===== src/rtl/jtdd_obj_rom_slot_pkg.sv =====
// Shared definitions for the OBJ ROM slot.
//  - fetch_state_t : SDRAM fetch sequencer encoding (IDLE/REQ/WAIT/FILL)
//  - word order of a fetched 32-bit line: even word in the low half,
//    odd word in the high half
//  - pick_word()   : selects the 16-bit word of a line from addr[0]
package jtdd_obj_rom_slot_pkg;

  typedef enum logic [1:0] {
    ST_IDLE = 2'd0,
    ST_REQ  = 2'd1,
    ST_WAIT = 2'd2,
    ST_FILL = 2'd3
  } fetch_state_t;

  localparam int WORD_W    = 16;
  localparam int LINE_W    = 32;
  localparam int EVEN_LSB  = 0;
  localparam int ODD_LSB   = 16;
  localparam int NUM_LINES = 2;

  function automatic logic [WORD_W-1:0] pick_word(input logic [LINE_W-1:0] line,
                                                  input logic              odd);
    return odd ? line[ODD_LSB +: WORD_W] : line[EVEN_LSB +: WORD_W];
  endfunction

endpackage


===== src/rtl/jtdd_obj_rom_slot_if.sv =====
// SDRAM arbiter port of the OBJ ROM slot.
//  master : the slot (drives sdram_req/sdram_addr, receives ack and data)
//  slave  : the arbiter side
//  sdram_req  - fetch request, held until sdram_ack
//  sdram_addr - 32-bit aligned SDRAM word address of the line
//  sdram_ack  - request accepted (1-cycle pulse)
//  data_rdy   - data_read valid (1-cycle pulse)
//  data_read  - fetched line, [15:0] even word, [31:16] odd word
interface jtdd_obj_rom_slot_if #(
  parameter int SDW = 22
);
  logic           sdram_req;
  logic [SDW-1:0] sdram_addr;
  logic           sdram_ack;
  logic           data_rdy;
  logic [31:0]    data_read;

  modport master (
    output sdram_req, sdram_addr,
    input  sdram_ack, data_rdy, data_read
  );

  modport slave (
    input  sdram_req, sdram_addr,
    output sdram_ack, data_rdy, data_read
  );
endinterface


===== src/rtl/jtdd_obj_rom_slot_line.sv =====
// One cache line of the OBJ ROM slot: valid bit, tag and 32-bit data.
//  clk/rst  : clock, synchronous active-high reset
//  clr      : invalidate the line (ROM download)
//  wr_en    : load wr_tag/wr_data and mark valid
//  rd_tag   : tag of the consumer address, rd_odd selects the word
//  hit      : line valid and tag matches rd_tag
//  word     : selected 16-bit word of the stored line
//  valid/tag: stored state, used by the victim choice in the top
module jtdd_rom_line
  import jtdd_obj_rom_slot_pkg::*;
#(
  parameter int TW = 17
) (
  input  logic              clk,
  input  logic              rst,
  input  logic              clr,
  input  logic              wr_en,
  input  logic [TW-1:0]     wr_tag,
  input  logic [LINE_W-1:0] wr_data,
  input  logic [TW-1:0]     rd_tag,
  input  logic              rd_odd,
  output logic              hit,
  output logic [WORD_W-1:0] word,
  output logic              valid,
  output logic [TW-1:0]     tag
);
  logic              valid_reg;
  logic [TW-1:0]     tag_reg;
  logic [LINE_W-1:0] data_reg;

  always_ff @(posedge clk) begin
    if (rst) begin
      valid_reg <= 1'b0;
      tag_reg   <= '0;
      data_reg  <= '0;
    end else if (clr) begin
      valid_reg <= 1'b0;
    end else if (wr_en) begin
      valid_reg <= 1'b1;
      tag_reg   <= wr_tag;
      data_reg  <= wr_data;
    end
  end

  assign hit   = valid_reg && (tag_reg == rd_tag);
  assign word  = pick_word(data_reg, rd_odd);
  assign valid = valid_reg;
  assign tag   = tag_reg;
endmodule


===== src/rtl/jtdd_obj_rom_slot.sv =====
// OBJ layer ROM slot: serves 16-bit words to the sprite engine from a
// 2-line cache of 32-bit lines and fetches misses from SDRAM.
//  clk, rst     : clock, synchronous active-high reset
//  downloading  : ROM load in progress - invalidate cache, abort fetch
//  cs, addr     : consumer request and word address
//  dout, ok     : word for addr; ok only while addr still equals the
//                 address dout was loaded for
//  sdram        : arbiter port (req/addr out, ack/data_rdy/data_read in)
module jtdd_obj_rom_slot
  import jtdd_obj_rom_slot_pkg::*;
#(
  parameter int           AW     = 18,
  parameter int           SDW    = 22,
  parameter logic [SDW-1:0] OFFSET = '0
) (
  input  logic              clk,
  input  logic              rst,
  input  logic              downloading,
  input  logic              cs,
  input  logic [AW-1:0]     addr,
  output logic [WORD_W-1:0] dout,
  output logic              ok,
  jtdd_obj_rom_slot_if.master sdram
);
  localparam int TW = AW - 1;

  fetch_state_t      state_reg, state_next;
  logic              req_reg;
  logic [SDW-1:0]    sdram_addr_reg;
  logic [TW-1:0]     inflight_tag_reg;
  logic              victim_reg;
  logic [WORD_W-1:0] dout_reg;
  logic              ok_reg;
  logic [AW-1:0]     addr_reg;

  logic [TW-1:0]     cur_tag;
  logic              line_hit   [NUM_LINES];
  logic [WORD_W-1:0] line_word  [NUM_LINES];
  logic              line_valid [NUM_LINES];
  logic [TW-1:0]     line_tag   [NUM_LINES];
  logic              hit_any;
  logic [WORD_W-1:0] hit_word;
  logic              victim_sel;
  logic              data_take;
  logic              start_fetch;
  logic [SDW-1:0]    fetch_offset;

  assign cur_tag  = addr[AW-1:1];
  assign hit_any  = line_hit[0] | line_hit[1];
  assign hit_word = line_hit[1] ? line_word[1] : line_word[0];

  // Round-robin victim, but skip a line that already holds the in-flight
  // tag so a fill never leaves two copies of the same line.
  assign victim_sel = (line_valid[victim_reg] && line_tag[victim_reg] == inflight_tag_reg)
                      ? ~victim_reg : victim_reg;

  // data_rdy is accepted in WAIT, or in REQ when it arrives together with
  // the ack; anywhere else it belongs to an aborted fetch and is dropped.
  assign data_take = sdram.data_rdy && !downloading &&
                     ((state_reg == ST_WAIT) || (state_reg == ST_REQ && sdram.sdram_ack));

  assign fetch_offset = {{(SDW-AW){1'b0}}, addr[AW-1:1], 1'b0};

  generate
    for (genvar gi = 0; gi < NUM_LINES; gi++) begin : g_line
      jtdd_rom_line #(.TW(TW)) u_line (
        .clk     (clk),
        .rst     (rst),
        .clr     (downloading),
        .wr_en   (data_take && (victim_sel == 1'(gi))),
        .wr_tag  (inflight_tag_reg),
        .wr_data (sdram.data_read),
        .rd_tag  (cur_tag),
        .rd_odd  (addr[0]),
        .hit     (line_hit[gi]),
        .word    (line_word[gi]),
        .valid   (line_valid[gi]),
        .tag     (line_tag[gi])
      );
    end
  endgenerate

  always_comb begin
    state_next  = state_reg;
    start_fetch = 1'b0;
    if (downloading) begin
      state_next = ST_IDLE;
    end else begin
      case (state_reg)
        ST_IDLE: begin
          if (cs && !hit_any) begin
            state_next  = ST_REQ;
            start_fetch = 1'b1;
          end
        end
        ST_REQ: begin
          if (sdram.sdram_ack) state_next = sdram.data_rdy ? ST_FILL : ST_WAIT;
        end
        ST_WAIT: begin
          if (sdram.data_rdy) state_next = ST_FILL;
        end
        ST_FILL: state_next = ST_IDLE;
        default: state_next = ST_IDLE;
      endcase
    end
  end

  always_ff @(posedge clk) begin
    if (rst) begin
      state_reg        <= ST_IDLE;
      req_reg          <= 1'b0;
      sdram_addr_reg   <= '0;
      inflight_tag_reg <= '0;
      victim_reg       <= 1'b0;
      dout_reg         <= '0;
      ok_reg           <= 1'b0;
      addr_reg         <= '0;
    end else begin
      state_reg <= state_next;

      if (downloading) begin
        req_reg <= 1'b0;
      end else if (start_fetch) begin
        req_reg          <= 1'b1;
        sdram_addr_reg   <= OFFSET + fetch_offset;
        inflight_tag_reg <= cur_tag;
      end else if (state_reg == ST_REQ && sdram.sdram_ack) begin
        req_reg <= 1'b0;
      end

      if (data_take) victim_reg <= ~victim_sel;

      // Hits are served in every state, so the line filled in FILL is
      // picked up on the FILL edge and ok rises one cycle later.
      if (downloading || !cs) begin
        ok_reg <= 1'b0;
      end else if (hit_any) begin
        dout_reg <= hit_word;
        ok_reg   <= 1'b1;
        addr_reg <= addr;
      end else begin
        ok_reg <= 1'b0;
      end
    end
  end

  assign sdram.sdram_req  = req_reg;
  assign sdram.sdram_addr = sdram_addr_reg;
  assign dout             = dout_reg;
  // Combinational gate: a new address drops ok in the same cycle.
  assign ok               = ok_reg && cs && (addr == addr_reg);
endmodule


===== src/flat_wrapper.sv =====
// flat-port wrapper written by rule: the top's interface ports become plain ports
module jtdd_obj_rom_slot_flat import jtdd_obj_rom_slot_pkg::*;
#(
  parameter int           AW     = 18,
  parameter int           SDW    = 22,
  parameter logic [SDW-1:0] OFFSET = '0
)
  (clk, rst, downloading, cs, addr, dout, ok, sdram_sdram_req, sdram_sdram_addr, sdram_sdram_ack, sdram_data_rdy, sdram_data_read);
  jtdd_obj_rom_slot_if #(.SDW(SDW)) sdram_i ();
  input  logic clk;
  input  logic rst;
  input  logic downloading;
  input  logic cs;
  input  logic [AW-1:0] addr;
  output logic [WORD_W-1:0] dout;
  output logic ok;
  output wire logic [$bits(sdram_i.sdram_req)-1:0] sdram_sdram_req;
  output wire logic [$bits(sdram_i.sdram_addr)-1:0] sdram_sdram_addr;
  input wire logic [$bits(sdram_i.sdram_ack)-1:0] sdram_sdram_ack;
  input wire logic [$bits(sdram_i.data_rdy)-1:0] sdram_data_rdy;
  input wire logic [$bits(sdram_i.data_read)-1:0] sdram_data_read;
  assign sdram_sdram_req = sdram_i.sdram_req;
  assign sdram_sdram_addr = sdram_i.sdram_addr;
  assign sdram_i.sdram_ack = sdram_sdram_ack;
  assign sdram_i.data_rdy = sdram_data_rdy;
  assign sdram_i.data_read = sdram_data_read;
  jtdd_obj_rom_slot #(.AW(AW), .SDW(SDW), .OFFSET(OFFSET)) u_core (.clk(clk), .rst(rst), .downloading(downloading), .cs(cs), .addr(addr), .dout(dout), .ok(ok), .sdram(sdram_i));
endmodule

===== config.mk =====
export PLATFORM = ihp-sg13g2
export DESIGN_NAME = jtdd_obj_rom_slot_flat
export DESIGN_NICKNAME = d
export VERILOG_FILES = /design/src/rtl/jtdd_obj_rom_slot_pkg.sv /design/src/rtl/jtdd_obj_rom_slot_if.sv /design/src/rtl/jtdd_obj_rom_slot_line.sv /design/src/rtl/jtdd_obj_rom_slot.sv /design/src/flat_wrapper.sv
export SDC_FILE = /design/constraint.sdc
export NUM_CORES = 1
export LEC_CHECK = 0
export BUFFER_PORTS_ARGS = -buffer_cell sg13g2_buf_2
export CORE_MARGIN = 20
export CORE_UTILIZATION = 42
export DETAILED_ROUTE_END_ITERATION = 10
export PLACE_DENSITY = 0.72
export SLEW_MARGIN = 20
export SYNTH_ARGS = -nofsm -noshare
export SYNTH_HDL_FRONTEND = slang
export SYNTH_SLANG_ARGS = --single-unit

===== constraint.sdc =====
create_clock -name clk -period 5.68 [get_ports clk]
set_input_delay 0.284 -clock clk [delete_from_list [all_inputs] [get_ports clk]]
set_output_delay 0.284 -clock clk [all_outputs]
set_load 0.02 [all_outputs]

===== ihp-sg13g2_excerpts/config.mk =====
# From ihp-sg13g2/config.mk (excerpt)
# The design's config.mk overrides what is set with ?=.
export DONT_USE_CELLS += \
sg13g2_lgcp_1 \
sg13g2_sighold \
sg13g2_slgcp_1 \
sg13g2_dfrbp_2
export IO_PLACER_V ?= Metal2
export IO_PLACER_H ?= Metal3
export CORE_MARGIN ?= 17.5
export PLACE_DENSITY ?= 0.65
export MIN_ROUTING_LAYER    ?= Metal2
export MAX_ROUTING_LAYER    ?= Metal5

===== ihp-sg13g2_excerpts/tech.lef =====
# From ihp-sg13g2/lef/sg13g2_tech.lef (excerpt)
LAYER Metal1
  TYPE ROUTING ;
  DIRECTION HORIZONTAL ;
  PITCH 0.42 ;
  WIDTH 0.16 ;
END Metal1
LAYER Metal2
  TYPE ROUTING ;
  DIRECTION VERTICAL ;
  PITCH 0.48 ;
  WIDTH 0.20 ;
END Metal2
LAYER Metal3
  TYPE ROUTING ;
  DIRECTION HORIZONTAL ;
  PITCH 0.42 ;
  WIDTH 0.20 ;
END Metal3
LAYER Metal4
  TYPE ROUTING ;
  DIRECTION VERTICAL ;
  PITCH 0.48 ;
  WIDTH 0.20 ;
END Metal4
LAYER Metal5
  TYPE ROUTING ;
  DIRECTION HORIZONTAL ;
  PITCH 0.42 ;
  WIDTH 0.20 ;
END Metal5
# From ihp-sg13g2/lef/sg13g2_stdcell.lef (excerpt)
SITE CoreSite
  CLASS CORE ;
  SIZE 0.48 BY 3.78 ;
END CoreSite

===== ihp-sg13g2_excerpts/setRC.tcl =====
# From ihp-sg13g2/setRC.tcl (excerpt)
# Resistance in kohm and capacitance in pF, per um of wire. Final timing uses extracted values instead.
set_layer_rc -layer Metal2 -resistance 2.53519E-03 -capacitance 1.69121E-04
set_layer_rc -layer Metal3 -resistance 1.54329E-03 -capacitance 1.82832E-04
set_layer_rc -layer Metal4 -resistance 6.31424E-04 -capacitance 1.66454E-04
set_layer_rc -layer Metal5 -resistance 6.84051E-04 -capacitance 8.57431E-05
set_wire_rc -signal -resistance 2.07259E-03 -capacitance 1.73072E-04
set_wire_rc -clock -resistance 2.48603E-03 -capacitance 1.44812E-04

===== ihp-sg13g2_excerpts/cells.lib =====
/* An excerpt, not the whole library; the values are those that the flow read. It holds, for a
   selection of cell families, the type with the most instances after synthesis of run 1. It also
   covers part of the worst setup path after layout of run 1. Delay tables are given for some arcs
   of that path, cut to the rows and columns near its slews and loads. Of an arc's conditions, only
   those that set its delay on the path are kept. Other cells, attributes and tables are omitted. */
/* ihp-sg13g2/lib/sg13g2_stdcell_typ_1p20V_25C.lib */
library (sg13g2_stdcell_typ_1p20V_25C) {
  delay_model : table_lookup;
  capacitive_load_unit (1,pf);
  leakage_power_unit : "1pW";
  time_unit : "1ns";
  voltage_unit : "1V";
  nom_temperature : 25;
  nom_voltage : 1.2;
  operating_conditions (sg13g2_stdcell_typ_1p20V_25C) {
    process : 1;
    temperature : 25;
    voltage : 1.2;
  }
  lu_table_template (TIMING_DELAY_7x7ds1) {
    variable_1 : input_net_transition;
    variable_2 : total_output_net_capacitance;
  }
  cell (sg13g2_dfrbpq_1) {
    area : 48.9888;
    cell_leakage_power : 510.516;
    pin (Q) {
      direction : "output";
      function : "IQ";
      timing () {
        related_pin : "CLK";
        timing_sense : non_unate;
        timing_type : rising_edge;
        cell_rise (TIMING_DELAY_7x7ds1) {
          index_1 ("0.0186, 0.0966");
          index_2 ("0.001, 0.0234, 0.039");
          values ( \
            "0.156312, 0.221556, 0.264872", \
            "0.193883, 0.259702, 0.303134" \
          );
        }
      }
    }
    pin (CLK) {
      direction : "input";
      capacitance : 0.00276968;
    }
    pin (D) {
      direction : "input";
      capacitance : 0.00141962;
    }
    pin (RESET_B) {
      direction : "input";
      capacitance : 0.00508666;
    }
    ff (IQ,IQN) {
      clear : "RESET_B'";
      clocked_on : "CLK";
      next_state : "D";
    }
  }
  cell (sg13g2_mux2_1) {
    area : 18.144;
    cell_leakage_power : 246.339;
    pin (X) {
      direction : "output";
      function : "(!S*A0)+(S*A1)";
      timing () {
        related_pin : "S";
        timing_sense : negative_unate;
        timing_type : combinational;
        when : "(A0 * !A1)";
        cell_fall (TIMING_DELAY_7x7ds1) {
          index_1 ("0.174, 0.3294");
          index_2 ("0.001, 0.0234");
          values ( \
            "0.193266, 0.259153", \
            "0.223782, 0.289763" \
          );
        }
      }
    }
    pin (A0) {
      direction : "input";
      capacitance : 0.00278055;
    }
    pin (A1) {
      direction : "input";
      capacitance : 0.00288461;
    }
    pin (S) {
      direction : "input";
      capacitance : 0.00505031;
    }
  }
  cell (sg13g2_nand4_1) {
    area : 10.8864;
    pin (Y) {
      direction : "output";
      function : "!(A*B*C*D)";
      timing () {
        related_pin : "D";
        timing_sense : negative_unate;
        timing_type : combinational;
        cell_fall (TIMING_DELAY_7x7ds1) {
          index_1 ("0.0186, 0.0966");
          index_2 ("0.001, 0.0234");
          values ( \
            "0.0829563, 0.26089", \
            "0.108794, 0.289985" \
          );
        }
      }
    }
    pin (A) {
      direction : "input";
      capacitance : 0.00287103;
    }
    pin (B) {
      direction : "input";
      capacitance : 0.00301034;
    }
    pin (C) {
      direction : "input";
      capacitance : 0.00302907;
    }
    pin (D) {
      direction : "input";
      capacitance : 0.00299934;
    }
  }
  cell (sg13g2_nor2b_1) {
    area : 9.072;
    cell_leakage_power : 130.258;
    pin (Y) {
      direction : "output";
      function : "!(A+!B_N)";
    }
    pin (A) {
      direction : "input";
      capacitance : 0.00292348;
    }
    pin (B_N) {
      direction : "input";
      capacitance : 0.00226593;
    }
  }
  cell (sg13g2_nor4_2) {
    area : 21.7728;
    pin (Y) {
      direction : "output";
      function : "!(A+B+C+D)";
      timing () {
        related_pin : "C";
        timing_sense : negative_unate;
        timing_type : combinational;
        cell_rise (TIMING_DELAY_7x7ds1) {
          index_1 ("0.0966, 0.174");
          index_2 ("0.001, 0.0468");
          values ( \
            "0.115165, 0.392629", \
            "0.13108, 0.416917" \
          );
        }
      }
    }
    pin (A) {
      direction : "input";
      capacitance : 0.00575888;
    }
    pin (B) {
      direction : "input";
      capacitance : 0.00571716;
    }
    pin (C) {
      direction : "input";
      capacitance : 0.00567206;
    }
    pin (D) {
      direction : "input";
      capacitance : 0.00553397;
    }
  }
  cell (sg13g2_xnor2_1) {
    area : 14.5152;
    pin (Y) {
      direction : "output";
      function : "!(A^B)";
      timing () {
        related_pin : "B";
        timing_sense : non_unate;
        timing_type : combinational;
        cell_rise (TIMING_DELAY_7x7ds1) {
          index_1 ("0.0186, 0.0966");
          index_2 ("0.001, 0.0234");
          values ( \
            "0.04714, 0.18021", \
            "0.0754391, 0.216223" \
          );
        }
      }
    }
    pin (A) {
      direction : "input";
      capacitance : 0.00562179;
    }
    pin (B) {
      direction : "input";
      capacitance : 0.00508831;
    }
  }
}

-- Word-level counts from Yosys, hierarchy flattened
Cells that the tools add are included.
- word-level logic and storage cells: 76
- bits in latches: 0
- flip-flop bits (word level): 156
- input bits: 56
- bits in writable memories: 0
- memories: 0
- output and inout bits: 40
- memory bits (read-only): 0
- order comparisons: 1
- equal/unequal tests: 10
- shift operators: 0
- mux-type cells: 21
- reductions and logical operators: 25
- bitwise logic cells: 6
- divide/modulo/power cells: 0
- multiply operators: 0
- add/subtract/negate cells: 0
- operators with widths (operator ; count):
    $eq A17 B17 Y1 ; 3
    $mux W17 ; 3
    $mux W16 ; 3
    $eq A18 B18 Y1 ; 1
    $logic_and A1 B1 Y1 ; 11
    $mux W1 ; 11
    $pmux W2 S4 ; 1
    $reduce_and A2 Y1 ; 4
    $mux W2 ; 3
    $eq A2 B2 Y1 const B ; 2
    $ne A2 B2 Y1 const B ; 2
    $not A1 Y1 ; 4
    $reduce_or A2 Y1 ; 2
    $logic_not A1 Y1 ; 3
    $reduce_and A3 Y1 ; 1
    $eq A2 B1 Y1 const B ; 1
    $ge A2 B2 Y1 const B ; 1
    $logic_not A2 Y1 ; 1
    $logic_or A1 B1 Y1 ; 2
    $ne A2 B1 Y1 const B ; 1
    $not A1 Y2 ; 1
    $reduce_bool A2 Y1 ; 1
    $or A1 B1 Y1 ; 1

-- Logic depth before layout (Yosys ltp)
Gate-level depths: netlist of run 1.
- word-level depth: 10
- mapped depth: 12

-- Cells and area by module
From an unflattened synthesis of run 1, not the netlist that was laid out.
- cells, all modules: 892
- area, all modules: 14905.3 um^2
- modules (own cells, without submodules) (module ; area each (um^2) ; cells an instance ; instances):
    jtdd_rom_line ; 4548.7 ; 261 ; 2
    jtdd_obj_rom_slot ; 5807.9 ; 370 ; 1

-- Worst setup path after synthesis of run 1
OpenSTA, ideal clock, no wires.
- kind: reg-to-reg
- start point: reg u_core.victim_reg
- end point: reg u_core.g_line[0].u_line.data_reg[28]
- cell stages (with the launch flop): 13
- slack: 3846 ps
- arrival: 1712 ps
- path through: dfrbpq_1 buf_16 buf_16 mux2_2 xnor2_1 nand4_1 nor4_2 nand3_1 a221oi_1 buf_4 buf_16 buf_16 mux2_1
- word-level cells in the longest chain between the ends: 10
- RTL lines (element ; RTL line ; RTL):
    start, declared ; jtdd_obj_rom_slot.sv:31 ; logic victim_reg;
    start signal, assigned ; jtdd_obj_rom_slot.sv:131 ; if (data_take) victim_reg <= ~victim_sel;
    $not A1 Y2 (implied by the code) ; jtdd_obj_rom_slot.sv:54 ; assign victim_sel = (line_valid[victim_reg] && line_tag[victim_reg] == inflight_tag_reg)
    $mux W17 (implied by the code) (3 in a row) ; jtdd_obj_rom_slot.sv:54 ;
    $eq A17 B17 Y1 ; jtdd_obj_rom_slot.sv:54 ;
    $logic_and A1 B1 Y1 ; jtdd_obj_rom_slot.sv:54 ;
    $mux W1 (*) ; jtdd_obj_rom_slot.sv:55 ; ? ~victim_reg : victim_reg;
    $not A1 Y1 (*) ; jtdd_obj_rom_slot.sv:70 ; .wr_en (data_take && (victim_sel == 1'(gi))),
    $logic_and A1 B1 Y1 (*) ; jtdd_obj_rom_slot.sv:70 ;
    $reduce_and A2 Y1 (no source line) (*) ; - ;
    end signal, assigned ; jtdd_obj_rom_slot_line.sv:41 ; data_reg <= wr_data;
    end, declared ; jtdd_obj_rom_slot_line.sv:29 ; logic [LINE_W-1:0] data_reg;
Every way passes the cells marked *; elsewhere a longest branch is shown, timed or not. The select of a mux whose other input is x is not followed.
A chain may end at the register's enable or synchronous reset.

-- Worst setup path in the final report of run 1
- start point: reg u_core.victim_reg
- end point: reg u_core.g_line[0].u_line.data_reg[21]
Same word-level chain as after synthesis.

-- The excerpt's cells in the synthesized netlist of run 1
- cells by type (cell type ; count ; area of all instances (um^2)):
    nor2b_1 ; 165 ; 1496.9
    dfrbpq_1 ; 156 ; 7642.3
    mux2_1 ; 111 ; 2014.0
    xnor2_1 ; 49 ; 711.2
    nand4_1 ; 15 ; 163.3
    nor4_2 ; 1 ; 21.8
    other types (26) ; 295 ; 3534.4
    all cells ; 792 ; 15583.8

-- Worst setup path after layout of run 1, arc by arc
Extracted parasitics: loads include the wires, and delays are computed at the effective capacitance, not at the whole load.
- kind: reg-to-reg
- clock arrival at the launching flip-flop: 0.3670 ns
- arcs (cell type ; arc ; edges ; input wire delay (ns) ; input transition (ns) ; load capacitance (pF) ; arc delay (ns)):
    dfrbpq_1 ; CLK to Q ; rise to rise ; 0.0000 ; 0.0244 ; 0.0192 ; 0.2122
    buf_1 ; A to X ; rise to rise ; 0.0002 ; 0.0856 ; 0.0429 ; 0.1986
    buf_1 ; A to X ; rise to rise ; 0.0006 ; 0.1798 ; 0.0394 ; 0.2166
    mux2_2 ; S to X ; rise to fall ; 0.0004 ; 0.1662 ; 0.0062 ; 0.2215
    xnor2_1 ; B to Y ; fall to rise ; 0.0001 ; 0.0415 ; 0.0046 ; 0.0773
    nand4_1 ; D to Y ; rise to fall ; 0.0000 ; 0.0738 ; 0.0078 ; 0.1556
    nor4_2 ; C to Y ; fall to rise ; 0.0001 ; 0.1254 ; 0.0203 ; 0.2389
    nand3_1 ; B to Y ; rise to fall ; 0.0004 ; 0.2263 ; 0.0126 ; 0.1917
    a221oi_1 ; A2 to Y ; fall to rise ; 0.0001 ; 0.1454 ; 0.0341 ; 0.4592
    buf_1 ; A to X ; rise to rise ; 0.0001 ; 0.4868 ; 0.0404 ; 0.2728
    buf_1 ; A to X ; rise to rise ; 0.0010 ; 0.1714 ; 0.0290 ; 0.1855
    buf_1 ; A to X ; rise to rise ; 0.0002 ; 0.1244 ; 0.0500 ; 0.2308
    buf_1 ; A to X ; rise to rise ; 0.0009 ; 0.2083 ; 0.0524 ; 0.2580
    mux2_1 ; S to X ; rise to fall ; 0.0010 ; 0.2181 ; 0.0034 ; 0.2090
- arrival: 3.4995 ns
- required time: 5.9308 ns
- slack: 2.4313 ns

==> results of run 1 <==
power groups by stage:
| stage | registers (mW) | logic [mW] | clock network [mW] |
|---|---|---|---|
| 2_1_floorplan | 1.52 | 0.0945 | 0 |
| 3_3_place_gp | 1.52 | 0.130 | 0 |
| 3_5_place_dp | 1.52 | 0.131 | 0 |
| 4_1_cts | 1.51 | 0.131 | 1.22 |
| 5_1_grt | 1.51 | 0.144 | 1.27 |
| 6_report | 1.51 | 0.132 | 1.20 |
cells in the final DEF, fill, tap and decap left out:
cell        n
mux2_2     21
xor2_1     21
tiehi     156
mux2_1    111
a22oi_1     2
inv_1       8
nor2_1      5
xnor2_1    49
buf_2      90
tielo       5
a221oi_1    1
nand2b_1    3
a21oi_1    39
mux4_1     16
o21ai_1    38
nor4_1      6
nand2_1    41
a21o_1      1
dfrbpq_1  156
and2_1      3
nor4_2      1
buf_1      69
nand3_1     3
nand4_1    15
and3_1      1
nor2b_1   165
buf_8      33
or2_1       2
nor3_1      7
buf_16     16
routing by layer:
layer,vias up,wire (µm),GRT usage
Metal3,70,13400,0.123
Metal5,-,99,0
Metal1,3244,-,-
Metal4,6,414,0
Metal2,2637,15400,0.173
worst paths after layout:
| path | from | end | slack (ns) | cells past startpoint |
|---|---|---|---|---|
| max | u_core.victim_reg | u_core.g_line[0].u_line.data_reg[21] | 2.43 | 13 |
| min | cs | u_core.state_reg[0] | 0.13 | 3 |
| max reg2reg | u_core.victim_reg | u_core.g_line[0].u_line.data_reg[21] | 2.43 | 13 |
| min reg2reg | u_core.dout[7] | u_core.dout[7] | 0.31 | 2 |
through the flow:
| step | cell area, µm² | util | power (mW) | hold slack (ns) |
|---|---|---|---|---|
| after floorplan | 16700 | - | 1.61 | 0.284 |
| after global placement | 17200 | 0.474 | 1.65 | 0.298 |
| after detailed placement | 17200 | 0.474 | 1.65 | 0.301 |
| after CTS | 18700 | 0.516 | 2.86 | 0.103 |
| after global routing | 18700 | 0.516 | 2.92 | 0.112 |
| final | 18700 | 0.516 | 2.84 | 0.127 |
logic make-up after synthesis:
logic type | after synthesis
AOI/OAI and AO/OA | 81
xor gates and xnor gates | 70
buffers and inverters | 83
DFF | 156
muxes | 148
other | 2
and+or+nand+nor | 252
worst max-delay path, cell delays in order (launching register included):
cell and delay, ns:
dfrbpq_1 0.21, buf_1 0.20, buf_1 0.22, mux2_2 0.22, xnor2_1 0.08, nand4_1 0.16
nor4_2 0.24, nand3_1 0.19, a221oi_1 0.46, buf_1 0.27, buf_1 0.19, buf_1 0.23
buf_1 0.26, mux2_1 0.21
layout make-up:
| type | instances | area (µm²) |
|---|---|---|
| fillers | 2007 | 17500 |
| flip-flops and latches | 156 | 7640 |
| multi-input cells | 551 | 7060 |
| clock buffers | 49 | 1500 |
| repair buffers | 159 | 1320 |
| tie cells | 161 | 1170 |
| clock inverters | 4 | 21.8 |
| inverters | 4 | 21.8 |
==> key figures, run 1 <==
Outcome
  – Status: finished, violations left
  – Failing checks: max-fanout violations

Timing
  – TNS Setup: 0 ns
  – Tcrit/Tclk final: 0.572
  – Final hold violation count: 0
  – Slew Limit Headroom: 0.806
  – Final min period: ~3.2 ns
  – Least-Margin Pin Slew: 0.487 ns
  – Final setup margin: about 2.4 ns
  – Fin Clk Skew: 0.00479 ns
  – Slew Viols, Final: 0
  – RSZ-0062 raised after global routing: no
  – Max-fanout violation count: 1
  – Finish-stage setup viols: 0
  – Max Freq: 308 MHz

Critical path
  – Arr. time, crit path: 3.50 ns
  – Kind of critical path: reg -> reg
  – Kind of end point of the critical path: flop
  – Critical Path RT: 5.93 ns
  – Critical Path Fanout Max: 8
  – Crit start category: flop

Floorplanning
  – Horiz. Die Dim: 233 µm
  – # rows: 50
  – Die area: around 54000 µm²
  – Core area: about 36000 µm²
  – Chip height: 233 µm
  – Starting Density: 0.429
  – Ports: 96
  – TAP cells: 0

Logic synthesis
  – Sequential fraction of the synthesis area: 0.490
  – Xor-xnor portion of the synthesized cell area: 0.0652
  – Simple-gate share of the synthesized area: 0.145
  – Largest family of logic cells by synthesized area: multiplexers
  – Most instantiated library cell after synthesis: nor2b_1
  – Compound-Gate Fraction of Synth Area: 0.0480
  – Post-synthesis mux area share: 0.195
  – Top cell type by total area after synthesis: dfrbpq_1
  – Yosys reg bits: 156
  – Post-synth top area share: 0.490
  – Commonest cells post-synth: 165 x nor2b_1, 156 x dfrbpq_1, 111 x mux2_1
  – Yosys warning count: 1
  – Most used DFF post-synth: dfrbpq_1
  – Post-Synthesis Cells: 792
  – Area contributors post-synth: dfrbpq_1 49%, mux2_1 13%, nor2b_1 9.6%
  – Yosys cell types: 32
  – Mean post-synth cell area: roughly 20 µm²
  – Post-Syn Area: between 15000 and 20000 µm²

Power
  – Switch share: 0.157
  – Clk pwr share: 0.423
  – PwrDens: around 150 nW/µm²
  – Logic pwr share: 0.046
  – Peak VDD IR: 1880 µV
  – Cell-internal power: about 2.4 mW
  – Flop pwr share: 0.530
  – P_sw: 0.446 mW
  – P_leak: roughly 1200 nW

Placement
  – IO Port Bufs: 90
  – Inst Count DP: 1031
  – RD Place Congestion: between 0.5 and 0.6
  – Dpl ws: around 2.4 ns
  – DPL Wire Length: 23100 µm

Run
  – Max Cap Viol: 0

Detailed routing
  – Final ANT Viol Nets: 0
  – DRT Pass-1 Iters: 5
  – Drt via density: 5.50
  – Residual DRC: 0
  – 1st-iter DRT viols: 246
  – Routed WL: 29400 µm
  – Average wire per standard cell: 27.1 µm
  – DR vias: 5957

Layout
  – Final cell count without fillers: 1084
  – Antenna diodes: 0
  – Area delta synth->final: 20.2%
  – NumNets Final: 1138
  – Max reg flops: 64
  – Layout cell share with drive strength beyond 1: 0.149

CTS
  – CTS Hold Bufs: 0
  – CTS buffer count: 49
  – H-tree depth: 5
  – Clock Pin Slew Worst Setup and Hold Paths: 0.03 ns
  – CTS sink cnt: approximately 160
  – Clk buf depth: 3
  – CTS-repair resized insts: 0
  – Later-pin clock latency in the skew report: 0.37 ns
  – Setup Fix Bufs, Post-CTS: 0
  – CTS tree: done
  – Root Buffer: buf_8

Global route
  – Largest net degree at the start of global routing: 17
  – Vias in the first global route: 6489
  – First-pass GRT wire length: 44900 µm
  – GRT overflow: 0
  – Antenna violations before repair: 0
  – GR Util All Layers: 0.0727

Min path
  – Hold WC Path Type: in -> reg
(Power assumes the default switching activity.)
==> run 2, diff against run 1 <==
--- a/config.mk
+++ b/config.mk
@@ -9,7 +9,7 @@
 export CORE_MARGIN = 20
 export CORE_UTILIZATION = 42
 export DETAILED_ROUTE_END_ITERATION = 10
-export PLACE_DENSITY = 0.72
+export PLACE_DENSITY = 0.75
 export SLEW_MARGIN = 20
 export SYNTH_ARGS = -nofsm -noshare
 export SYNTH_HDL_FRONTEND = slang
==> constraint.sdc (replaced) <==
create_clock -name clk -period 2.67 [get_ports clk]
set_input_delay 0.1335 -clock clk [delete_from_list [all_inputs] [get_ports clk]]
set_output_delay 0.1335 -clock clk [all_outputs]
set_load 0.02 [all_outputs]
==> key figures, run 2 (synthesis gave the netlist of run 1 again) <==
Outcome
  – Status: finished, violations left
  – Failing checks: max-fanout violations

Placement
  – RD Place Congestion: 0.509
  – Inst Count DP: 1036
  – Dpl ws: 0.254 ns
  – IO Port Bufs: 90
  – DPL Wire Length: 23800 µm
  – DP Area: 17300 µm²

Layout
  – Commonest cells after routing, fill and taps aside: 165 x nor2b_1, 156 x dfrbpq_1, 156 x tiehi, 111 x mux2_1, 94 x buf_2
  – Max reg flops: 64
  – Final instance area: 18900 µm²
  – Area of the multi-input gates: just over 7000 µm²
  – Final core utilization: 0.521
  – Commonest non-fill, non-tap cell in the layout: nor2b_1
  – FF/Latch Area: 7640 µm²
  – Fill cell count: 1990
  – Final cell count without fillers: 1095
  – Antenna diodes: 0
  – NumNets Final: 1149
  – Area delta synth->final: 21.3%
  – Layout cell share with drive strength beyond 1: 0.152

Detailed routing
  – Average wire per standard cell: 27.5 µm
  – 1st-iter DRT viols: 304
  – Routed WL: 30100 µm
  – Drt via density: 5.55
  – Residual DRC: 0
  – Metal3 WL post-DR: 13400 µm
  – DR vias: 6072
  – Final ANT Viol Nets: 0
  – Wl on Metal2: 15700 µm
  – WL Metal4: about 930 µm
  – DRT Pass-1 Iters: 4

Power
  – P_leak: 1200 nW
  – Peak VDD IR: 4430 µV
  – Tot Pwr: approximately 6.1 mW
  – PwrDens: 322 nW/µm²

Timing
  – Final hold violation count: 0
  – Hold_ws: 0.0227 ns
  – Tcrit/Tclk final: 0.915
  – Final min period: 2.44 ns
  – Final setup margin: between 0.2 and 0.25 ns
  – Max Freq: approximately 410 MHz
  – Max-fanout violation count: 1
  – Least-Margin Pin Slew: 0.394 ns
  – Fin Clk Skew: 0.00790 ns
  – TNS Setup: 0 ns
  – Finish-stage setup viols: 0
  – Slew Limit Headroom: 0.843
  – RSZ-0062 raised after global routing: no
  – Slew Viols, Final: 0

Critical path
  – Kind of end point of the critical path: flop
  – Slowest CP cell: dfrbpq_1
  – Worst Setup EP: u_core.g_line[0].u_line.tag[12]
  – Critical Path Fanout Max: 8
  – R2R Path End: u_core.g_line[0].u_line.tag[12]
  – Buf+Inv Stages, Crit Path: 3
  – Crit start category: flop
  – Worst r2r src: u_core.victim_reg
  – Crit path largest cell delay: 0.29 ns
  – Kind of critical path: reg -> reg
  – Critical Path Start: u_core.victim_reg
  – Arr. time, crit path: around 2.7 ns
  – CP Cell Sequence: buf_2 > mux2_2 > xnor2_1 > nand4_1 > nor4_2 > nand3_1 > a221oi_1 > buf_1 > buf_1 > mux2_2
  – R2R setup slack: between 0.2 and 0.25 ns
  – Number of cells on the critical path: 10
  – Critical Path RT: 2.91 ns
  – Critical path's top delay family: buffers and inverters
  – FF-to-FF path depth: 10

Floorplanning
  – Starting Density: 0.429
  – Horiz. Die Dim: 233 µm
  – # rows: 50
  – Core area: 36300 µm²
  – Chip height: 233 µm
  – TAP cells: 0
  – Ports: 96
  – Die area: 54100 µm²

Global route
  – GR Util All Layers: 0.0744
  – GRT overflow: 0
  – Antenna violations before repair: 0
  – First-pass GRT wire length: 46500 µm
  – Largest net degree at the start of global routing: 17
  – Vias in the first global route: 6652

CTS
  – CTS buffer count: 49
  – Later-pin clock latency in the skew report: 0.37 ns
  – Clock Pin Slew Worst Setup and Hold Paths: ~0.03 ns
  – Clk buf depth: 3
  – CTS sink cnt: roughly 160
  – Root Buffer: buf_8
  – CTS-repair resized insts: 0
  – CTS tree: done
  – H-tree depth: 5

Run
  – Max Cap Viol: 0

Min path
  – Hold WC Path Type: in -> reg
  – Hold path cells: 3
## run 2: cell types whose count changed in the layout (fill, tap and decap cells not counted)
cell	previous run	this run
buf_2	90	94
buf_8	33	34
dlygate4sd3_1	0	6
## run 2: area by class of cell
| type | count | share of cell area |
|---|---|---|
| Sequential cell | 156 | 0.404 |
| Multi-Input combinational cell | 551 | 0.374 |
| Clock buffer | 49 | 0.0796 |
| Timing Repair Buffer | 170 | 0.0781 |
| Tie cell | 161 | 0.0618 |
| Clock inverter | 4 | 0.00115 |
| Inverter | 4 | 0.00115 |
## run 2: worst min path at each step
stage                           start                                   to  slack, ns
6_report                      addr[3]                   u_core.addr_reg[3]       0.02
5_1_grt            sdram_data_read[7]  u_core.g_line[0].u_line.data_reg[7]      0.006
4_1_cts                      addr[15]                  u_core.addr_reg[15]      0.003
3_5_place_dp   u_core.sdram.sdram_req               u_core.sdram.sdram_req       0.30
3_3_place_gp           u_core.dout[9]                       u_core.dout[9]       0.30
2_1_floorplan                      cs                  u_core.state_reg[0]       0.25
## run 2: layer usage
| metal | vias to the layer above | global-route usage | part of all wire |
|---|---|---|---|
| Metal2 | 2701 | 0.182 | 0.52 |
| Metal1 | 3255 | - | - |
| Metal5 | - | 0 | 0.0020 |
| Metal3 | 110 | 0.120 | 0.44 |
| Metal4 | 6 | 0.00177 | 0.031 |
## run 2: timing repair
action	CTS	global route
endpoints found under the setup margin	0	0
hold endpoints to repair	3	2
setup buffers	0	0
hold buffers	4	2
## run 2: power by group
group	switching (mW)	total, mW	internal (mW)
Clock	0.800	2.58	1.78
Combinational	0.157	0.289	0.132
Sequential	0.0145	3.21	3.19
## run 2: worst register-to-register path, stage by stage, from the launching register on
cell and delay (ns):
dfrbpq_1 0.29, buf_2 0.21, mux2_2 0.21, xnor2_1 0.09, nand4_1 0.15, nor4_2 0.24
nand3_1 0.20, a221oi_1 0.28, buf_1 0.21, buf_1 0.22, mux2_2 0.22
